File: src/rtl/seg_pkg.sv
// Shared constants for the multiplexed seven-segment display: digit count,
// blank/dash patterns and the BCD-to-segment lookup (active-low {g,f,e,d,c,b,a}).
package seg_pkg;

    localparam int NUM_DIGITS = 7;

    localparam logic [6:0] SEG_BLANK = 7'h7F;
    localparam logic [6:0] SEG_DASH  = 7'h3F;

    // Full 16-entry table so every nibble decodes; 10..15 render as a dash.
    localparam logic [6:0] BCD_SEG [16] = '{
        7'h40, 7'h79, 7'h24, 7'h30, 7'h19, 7'h12, 7'h02, 7'h78,
        7'h00, 7'h10, SEG_DASH, SEG_DASH, SEG_DASH, SEG_DASH, SEG_DASH, SEG_DASH
    };

endpackage

File: src/rtl/bcd_to_seg.sv
// Combinational BCD nibble to active-low segment decoder.
module bcd_to_seg (
    input  logic [3:0] bcd,
    output logic [6:0] seg_n
);
    import seg_pkg::*;

    always_comb begin
        seg_n = BCD_SEG[bcd];
    end

endmodule

File: src/rtl/seg_display.sv
// Multiplexed seven-segment display driver with frame-synchronous content
// updates, leading-zero suppression and per-digit blinking.
module seg_display #(
    parameter int NUM_DIGITS = seg_pkg::NUM_DIGITS,
    parameter int BLINK_HALF = 71
) (
    input  logic                    clk,
    input  logic                    rst,
    input  logic [2:0]              scan_idx,
    input  logic                    load,
    input  logic [4*NUM_DIGITS-1:0] data,
    input  logic [NUM_DIGITS-1:0]   dp_in,
    input  logic [NUM_DIGITS-1:0]   blink_en,
    input  logic                    blank_lz,
    output logic [6:0]              seg_n,
    output logic                    dp_n,
    output logic [NUM_DIGITS-1:0]   dig_n,
    output logic                    upd_done
);
    import seg_pkg::*;

    localparam int         CNT_W    = (BLINK_HALF > 1) ? $clog2(BLINK_HALF) : 1;
    localparam logic [2:0] LAST_IDX = 3'(NUM_DIGITS - 1);

    logic [2:0]              idx_q;
    logic                    pend;
    logic [4*NUM_DIGITS-1:0] pend_data;
    logic [4*NUM_DIGITS-1:0] disp_data;
    logic [NUM_DIGITS-1:0]   pend_dp;
    logic [NUM_DIGITS-1:0]   pend_blink;
    logic [NUM_DIGITS-1:0]   disp_dp;
    logic [NUM_DIGITS-1:0]   disp_blink;
    logic [CNT_W-1:0]        frame_cnt;
    logic                    blink_phase;

    logic                    boundary;
    logic                    commit;
    logic                    lz_acc;
    logic [NUM_DIGITS-1:0]   lead_zero;
    logic [3:0]              cur_bcd;
    logic                    cur_dp;
    logic                    cur_blink;
    logic                    cur_lz;
    logic                    cur_valid;
    logic                    blank;
    logic [6:0]              dec_seg;
    logic [6:0]              seg_next;
    logic                    dp_next;
    logic [NUM_DIGITS-1:0]   dig_next;

    assign boundary = (idx_q == LAST_IDX) && (scan_idx == 3'd0);
    assign commit   = boundary && pend;

    // A load coinciding with a commit still sees the old pending contents
    // on the right-hand side, so the old data commits and the new data is kept.
    always_ff @(posedge clk) begin
        if (rst) begin
            idx_q       <= '0;
            pend        <= 1'b0;
            pend_data   <= '0;
            pend_dp     <= '0;
            pend_blink  <= '0;
            disp_data   <= '0;
            disp_dp     <= '0;
            disp_blink  <= '0;
            frame_cnt   <= '0;
            blink_phase <= 1'b0;
            upd_done    <= 1'b0;
        end else begin
            idx_q    <= scan_idx;
            upd_done <= commit;
            if (commit) begin
                disp_data  <= pend_data;
                disp_dp    <= pend_dp;
                disp_blink <= pend_blink;
            end
            if (load) begin
                pend_data  <= data;
                pend_dp    <= dp_in;
                pend_blink <= blink_en;
                pend       <= 1'b1;
            end else if (commit) begin
                pend <= 1'b0;
            end
            if (boundary) begin
                if (frame_cnt == CNT_W'(BLINK_HALF - 1)) begin
                    frame_cnt   <= '0;
                    blink_phase <= ~blink_phase;
                end else begin
                    frame_cnt <= frame_cnt + 1'b1;
                end
            end
        end
    end

    // lead_zero[i] is set when digits NUM_DIGITS-1 down to i are all zero.
    always_comb begin
        lz_acc    = 1'b1;
        lead_zero = '0;
        cur_bcd   = '0;
        cur_dp    = 1'b0;
        cur_blink = 1'b0;
        cur_lz    = 1'b0;
        cur_valid = 1'b0;
        dig_next  = '1;
        for (int i = NUM_DIGITS - 1; i >= 0; i--) begin
            lz_acc       = lz_acc && (disp_data[4*i +: 4] == 4'd0);
            lead_zero[i] = lz_acc;
        end
        for (int i = 0; i < NUM_DIGITS; i++) begin
            if (idx_q == 3'(i)) begin
                cur_valid   = 1'b1;
                cur_bcd     = disp_data[4*i +: 4];
                cur_dp      = disp_dp[i];
                cur_blink   = disp_blink[i];
                cur_lz      = (i != 0) && lead_zero[i];
                dig_next[i] = 1'b0;
            end
        end
    end

    bcd_to_seg u_dec (
        .bcd   (cur_bcd),
        .seg_n (dec_seg)
    );

    assign blank    = !cur_valid || (blank_lz && cur_lz) || (cur_blink && blink_phase);
    assign seg_next = blank ? SEG_BLANK : dec_seg;
    assign dp_next  = blank ? 1'b1 : ~cur_dp;

    always_ff @(posedge clk) begin
        if (rst) begin
            seg_n <= SEG_BLANK;
            dp_n  <= 1'b1;
            dig_n <= '1;
        end else begin
            seg_n <= seg_next;
            dp_n  <= dp_next;
            dig_n <= dig_next;
        end
    end

endmodule

File: config.mk
export PLATFORM = ihp-sg13g2
export DESIGN_NAME = seg_display
export DESIGN_NICKNAME = d
export VERILOG_FILES = /design/src/rtl/seg_pkg.sv /design/src/rtl/bcd_to_seg.sv /design/src/rtl/seg_display.sv
export SDC_FILE = /design/constraint.sdc
export NUM_CORES = 1
export LEC_CHECK = 0
export BUFFER_PORTS_ARGS = -buffer_cell sg13g2_buf_2
export CAP_MARGIN = 20
export CORE_AREA = 20 20 153 156
export CTS_CLUSTER_DIAMETER = 50
export DETAILED_ROUTE_END_ITERATION = 8
export DIE_AREA = 0 0 173 176
export MAX_ROUTING_LAYER = Metal4
export PLACE_DENSITY = 0.78
export SYNTH_ARGS = -nofsm -noshare
export SYNTH_HDL_FRONTEND = slang
export SYNTH_SLANG_ARGS = --single-unit
export TNS_END_PERCENT = 20
File: constraint.sdc
create_clock -name clk -period 2.1 [get_ports clk]
set_input_delay 0.105 -clock clk [delete_from_list [all_inputs] [get_ports clk]]
set_output_delay 0.105 -clock clk [all_outputs]
set_load 0.02 [all_outputs]
==> results.ini, run 1 <==
[run_status]
status = finished with violations
violations = max-fanout violations

[placement]
dpl_worst_slack_ns = 0.5006
routabilityCongestion = 0.6639
dpl.cell_count = 733
port_buffers = 64
hpwl_mm = 12.79

[synthesis]
synth_area_leaders = dfrbpq_1 57%, nand2_1 11%, a21oi_1 8.3%, nand2b_1 4.6%, mux2_1 2.8%
yosysMostFrequentCell = nand2_1
yosys_warnings = 1
syn_area_sq_um = 9567
ys_seq_area_share_pct = 57.35
synth_cell_types = 35
synth_seq_cells = 112
syn_avg_cell_area_sq_um = 17.36
synth_common_cells = 143 x nand2_1, 112 x dfrbpq_1, 88 x a21oi_1, 48 x nand2b_1, 28 x buf_1
synth_top_flop_cell = dfrbpq_1
synth_cells = 551
synth.largest_area_cell = dfrbpq_1
yosys.area.top_type_share_pct = 57.35

[sta]
finalSetupViolations = 0
worst_slack_ns = 0.4750
rsz0062_at_grt = false
hold_violations = 0
drv_fanout = 1
skew_ns = 0.004830
hold_ws_ns = 0.2947
fmax_mhz = 615.4
worst_slew_pin_slew_ns = 0.5036
fin_crit_ns = 1.625
timing.setup.tns_ns = 0
slew_headroom_pct = 79.92
fin_crit_sh_pct = 77.38
slew_viol_final = 0

[finish]
antennaDiodeCount = 0
area_growth_pct = 25.66
instances_no_fill = 798
finalNetCount = 849
drive_gt1_share_pct = 10.90

[critical_path]
rr_worst_depth = 8
rrSetupSlack_ns = 0.48
path_cells = buf_1 -> buf_1 -> mux2_1 -> a22oi_1 -> and2_1 -> nand2_1 -> a22oi_1 -> nand4_1
worst-path-buf-inv = 2
worstSetupPathType = flip-flop to flip-flop
cpMaxStageDelayCell = dfrbpq_1
rr_startpoint = idx_q[2]
required_ns = 2.28
start_kind = flip-flop
path_delay_family = simple AND/OR/NAND/NOR gates
slowest_delay_ns = 0.23
crit_path_end_kind = flip-flop
cp_data_arrival_time_ns = 1.81
reg2reg_to = seg_n[3]
crit_path_max_fanout = 7

[min_path]
hp-start = pend_data[24]
hp-class = flip-flop to flip-flop
hold_path_depth = 2
holdPathEnd = disp_data[24]

[power_and_ir_drop]
internal_power_uw = 3639
combPwrFrac_pct = 6.4
p_sw_share_pct = 14.52
ir_drop_v = 0.01059
power.switching_uw = 617.9
finalPower_uw = 4257
p_clk_share_pct = 24.4
power_frac_seq_pct = 69.1
powerDensity_nw_per_um2 = 354.1
power_leakage_uw = 0.4182

[grt]
grt_pass1_wl_mm = 27.12
grt_usage_pct = 10.51
antenna_found_initial = 0
grt_start_max_net_pins = 17
overflow = 0
grt_pass1_vias = 4515

[drt]
metal3WireLength_mm = 6.841
metal2_length_mm = 9.140
drcViolationCount = 0
wirelength_mm = 16.36
drt-pass1-iter-count = 4
drt_iter0_markers = 185
wl_metal4_microns = 379
final_antenna_net_count = 0
wl_per_cell_microns = 20.50
routed_via_density = 5.342
vias = 4263

[clocking]
cts_buffers = 17
clock_latency_ns = 0.34
clkTransAtPathRegs_ns = 0.04
htreeDepth = 4
clock_path_buffers = 2
cts_tree = built
clock_sinks = 112
clockRootBuffer = buf_4

[floorplan]
dieArea_sq_um = 30450
core_sq_um = 17530
fp.dieW_microns = 173
io_pins = 65
num_tap_cells = 0
fp-row-count = 35
initial_utilization_pct = 54.59
die_height_microns = 176

[run]
cap_viol_max_count = 0

-- how the worst max path moves through the flow --
stage | start | endpoint | slack (ns) | cells after the start
detailed placement | idx_q[2] | seg_n[3] | 0.50 | 8
floorplan | idx_q[0] | frame_cnt[6] | 0.83 | 7
global placement | idx_q[1] | seg_n[3] | 0.61 | 7
finish | idx_q[2] | seg_n[3] | 0.48 | 8
global route | idx_q[1] | seg_n[3] | 0.36 | 7
CTS | idx_q[2] | seg_n[3] | 0.50 | 8
-- worst min-delay path, cell delays in order, from the launching register on --
cell,delay [ns]
dfrbpq_1,0.18
nand2_1,0.03
a21oi_1,0.05
-- per-layer routing --
metal   global-route usage [%]  part of all wire (%)
Metal5                       -                     0
Metal4                  0.2256                   2.3
Metal3                   11.18                    42
Metal2                   19.89                    56
-- power by group through the flow --
stage	Combinational, uW	Clock, uW	Sequential (uW)
6_report	274	1040	2940
5_1_grt	302	1140	2950
4_1_cts	266	1070	2940
3_5_place_dp	213	0	2980
3_3_place_gp	207	0	2970
2_1_floorplan	141	0	2980
-- registers in the layout (all words and copies together) (netlist names) --
name         flops
blink_phase      1
idx_q            3
dig_n            7
pend_data       28
frame_cnt        7
pend_dp          7
disp_data       28
pend_blink       7
disp_dp          7
seg_n            7
disp_blink       7
dp_n             1
upd_done         1
pend             1
-- through the flow --
step           util [%]  cell area, sq um
2_1_floorplan         -             10370
4_1_cts           68.50             12010
3_5_place_dp      61.88             10850
6_report          68.59             12020
3_3_place_gp      61.88             10850
5_1_grt           68.59             12020
-- final cells by class --
| class | instances | area (sq um) |
|---|---|---|
| fill | 804 | 5505 |
| timing repair buffer | 162 | 1731 |
| clock buffer | 17 | 391.9 |
| inverter | 6 | 34.47 |
| tie | 112 | 812.9 |
| sequential | 112 | 5487 |
| multi-input combinational | 389 | 3565 |
-- kinds of logic (layout without fill, tap and decap cells) --
| logic type | after synthesis | count (layout) | share of synthesized area (%) |
|---|---|---|---|
| DFF | 112 | 112 | 57.35 |
| other | 1 | 112 | 0.07586 |
| xor gates and xnor gates | 9 | 9 | 1.365 |
| buffers and inverters | 49 | 185 | 5.310 |
| AOI/OAI and AO/OA | 113 | 113 | 11.22 |
| muxes | 16 | 16 | 3.243 |
| and+or+nand+nor | 251 | 251 | 21.43 |
-- cells in the final DEF (no fill, tap or decap) --
cell             n
nor2b_1          9
nand2b_2         1
nor4_2           1
buf_2           66
nand3b_1         1
and3_1           2
nand3_1          7
and4_1           2
or3_1            2
dfrbpq_1       112
nor4_1           7
buf_8           16
a21o_1           2
mux4_1           1
dlygate4sd3_1   48
nor2_1          18
o21ai_1         10
nand2b_1        48
nand2_1        143
nor2_2           1
buf_1           48
tiehi          112
or2_1            2
a22oi_1          8
a221oi_1         5
xnor2_1          4
xor2_1           5
a21oi_1         88
nor3_1           1
inv_1            5
and2_1           4
nand4_1          2
mux2_1          15
inv_2            1
buf_4            1
-- timing repair --
action / in CTS / in global routing
setup buffers: 0 / 0
hold buffers: 47 / 1
resized for setup: 0 / 0
endpoints found under the setup margin: 0 / 0
endpoints found under the hold margin: 49 / 1
Note: power is estimated with default switching activity, not from simulation.
==> inputs of run 2 (changes only) <==
==> constraint.sdc (replaced) <==
create_clock -name clk -period 1.5 [get_ports clk]
set_input_delay 0.075 -clock clk [delete_from_list [all_inputs] [get_ports clk]]
set_output_delay 0.075 -clock clk [all_outputs]
set_load 0.02 [all_outputs]
==> results.ini, run 2 (synthesized netlist as in run 1, its figures left out) <==
[min_path]
hold_path_depth = 4  ; was 2
hp-class = input pin to flip-flop  ; was flip-flop to flip-flop

[critical_path]
cpMaxStageDelayCell = dfrbpq_1  ; unchanged
rr_worst_depth = 7  ; was 8
start_kind = flip-flop  ; unchanged
slowest_delay_ns = 0.26  ; was 0.23 ns
cp_data_arrival_time_ns = 1.59  ; was 1.81 ns
worstSetupPathType = flip-flop to flip-flop  ; unchanged
required_ns = 1.71  ; was 2.28 ns
crit_path_frequent_cell = a22oi_1
path_cells = buf_2 -> mux2_1 -> a22oi_1 -> and2_1 -> nand2_2 -> a22oi_1 -> nand4_1  ; was buf_1 -> buf_1 -> mux2_1 -> a22oi_1 -> and2_1 -> nand2_1 -> a22oi_1 -> nand4_1
crit_path_end_kind = flip-flop  ; unchanged
crit_path_max_fanout = 8  ; was 7

[floorplan]
die_height_microns = 176  ; unchanged
initial_utilization_pct = 54.59  ; unchanged
fp.dieW_microns = 173  ; unchanged
core_sq_um = 17530  ; unchanged
fp-row-count = 35  ; unchanged
io_pins = 65  ; unchanged
dieArea_sq_um = 30450  ; unchanged
num_tap_cells = 0  ; unchanged

[drt]
drcViolationCount = 0  ; unchanged
routed_via_density = 5.394  ; was 5.342
metal3WireLength_mm = 6.865  ; was 6.841 mm
wl_per_cell_microns = 21.09  ; was 20.50 microns
vias = 4353  ; was 4,263
metal2_length_mm = 9.530  ; was 9.140 mm
drt-pass1-iter-count = 5  ; was 4
final_antenna_net_count = 0  ; unchanged
wl_metal4_microns = 624  ; was 379 microns
wirelength_mm = 17.02  ; was 16.36 mm
drt_iter0_markers = 231  ; was 185

[sta]
slew_headroom_pct = 87.69  ; was 79.92%
finalSetupViolations = 0  ; unchanged
drv_fanout = 1  ; unchanged
worst_slew_pin_slew_ns = 0.3086  ; was 0.5036 ns
rsz0062_at_grt = false  ; unchanged
slew_viol_final = 0  ; unchanged
fmax_mhz = 720.9  ; was 615.4 MHz
hold_violations = 0  ; unchanged
fin_crit_ns = 1.387  ; was 1.625 ns
timing.setup.tns_ns = 0  ; unchanged
fin_crit_sh_pct = 92.48  ; was 77.38%
skew_ns = 0.009929  ; was 0.004830 ns
hold_ws_ns = 0.05965  ; was 0.2947 ns

[grt]
overflow = 0  ; unchanged
grt_start_max_net_pins = 17  ; unchanged
grt_pass1_wl_mm = 27.74  ; was 27.12 mm
antenna_found_initial = 0  ; unchanged
grt_usage_pct = 10.78  ; was 10.51%
grt_pass1_vias = 4538  ; was 4,515

[clocking]
postCtsSetupBuffers = 0  ; unchanged
clock_latency_ns = 0.34  ; about the same
clkTransAtPathRegs_ns = 0.04  ; about the same
clockRootBuffer = buf_4  ; unchanged
cts_buffers = 17  ; unchanged
htreeDepth = 4  ; unchanged
clock_sinks = 112  ; unchanged
cts_tree = built  ; unchanged
clock_path_buffers = 2  ; unchanged

[finish]
finalNetCount = 858  ; was 849
regArea_sq_um = 5489  ; was 5487 sq um
final_common_cell = nand2_1  ; unchanged
multiInputGateArea_sq_um = 3569  ; was 3565 sq um
area_growth_pct = 26.70  ; was 25.66%
antennaDiodeCount = 0  ; unchanged
fillerInstances = 827  ; was 804
final_cell_mix = 142 x nand2_1, 112 x tiehi, 111 x dfrbpq_1, 88 x a21oi_1, 74 x buf_2  ; was 143 x nand2_1, 112 x dfrbpq_1, 112 x tiehi, 88 x a21oi_1, 66 x buf_2
drive_gt1_share_pct = 12.27  ; was 10.90%
largestRegisters = disp_data: 28 flops, pend_data: 28 flops  ; unchanged

[run_status]
violations = max-fanout violations  ; unchanged
status = finished with violations  ; unchanged

[run]
cap_viol_max_count = 0  ; unchanged

[placement]
hpwl_mm = 13.00  ; was 12.79 mm
routabilityCongestion = 0.6597  ; was 0.6639
port_buffers = 64  ; unchanged

[power_and_ir_drop]
ir_drop_v = 0.008159  ; was 0.01059 V
powerDensity_nw_per_um2 = 493.7  ; was 354.1 nW/um^2
power_leakage_uw = 0.4089  ; was 0.4182 uW

==> run 2: final cells by class <==
type | instances | area share, %
sequential | 112 | 45.28
inverter | 6 | 0.2844
multi-input combinational | 389 | 29.44
clock buffer | 17 | 3.233
timing repair buffer | 171 | 15.06
tie | 112 | 6.706
==> run 2: worst max-delay path: cells and delay by family (launching register included) <==
family	cells	cell delay [ns]
buf+inv	1	0.18
flops	1	0.26
mux	1	0.19
simple gates	3	0.41
compound gates	2	0.22
==> run 2: through the flow <==
stage               setup slack, ns  util (%)  cells  power [uW]  cell area [sq um]
floorplan                    0.2324         -    662        4365              10370
global placement             0.1543     62.58    744        4460              10970
detailed placement           0.1018     62.58    744        4473              10970
CTS                         0.08703     69.10    807        6013              12110
global route               0.003889     69.16    807        6155              12120
finish                       0.1128     69.16    807        5984              12120
==> run 2: timing repair <==
item                                    4_1_cts  5_1_grt
hold endpoints to repair                     48        0
resized for setup                             0        5
hold buffers                                 46        0
endpoints found under the setup margin        0        6
==> run 2: routing by layer <==
layer,vias up,part of all wire [%],track usage (%)
Metal5,-,0,-
Metal2,1919,56,21.06
Metal3,104,40,11.15
Metal4,0,3.7,0
Metal1,2330,-,-
==> run 2: final timing paths <==
check	startpoint	end	slack [ns]
max	idx_q[2]	seg_n[3]	0.11
min	load	pend_data[15]	0.06
max reg2reg	idx_q[2]	seg_n[3]	0.11
min reg2reg	pend_dp[4]	disp_dp[4]	0.30
==> run 2: where the power goes <==
part,internal (uW),total (uW),switching (uW)
Sequential,4090,4120,29.2
Combinational,199,391,192
Clock,806,1470,664
Total,5100,5980,885
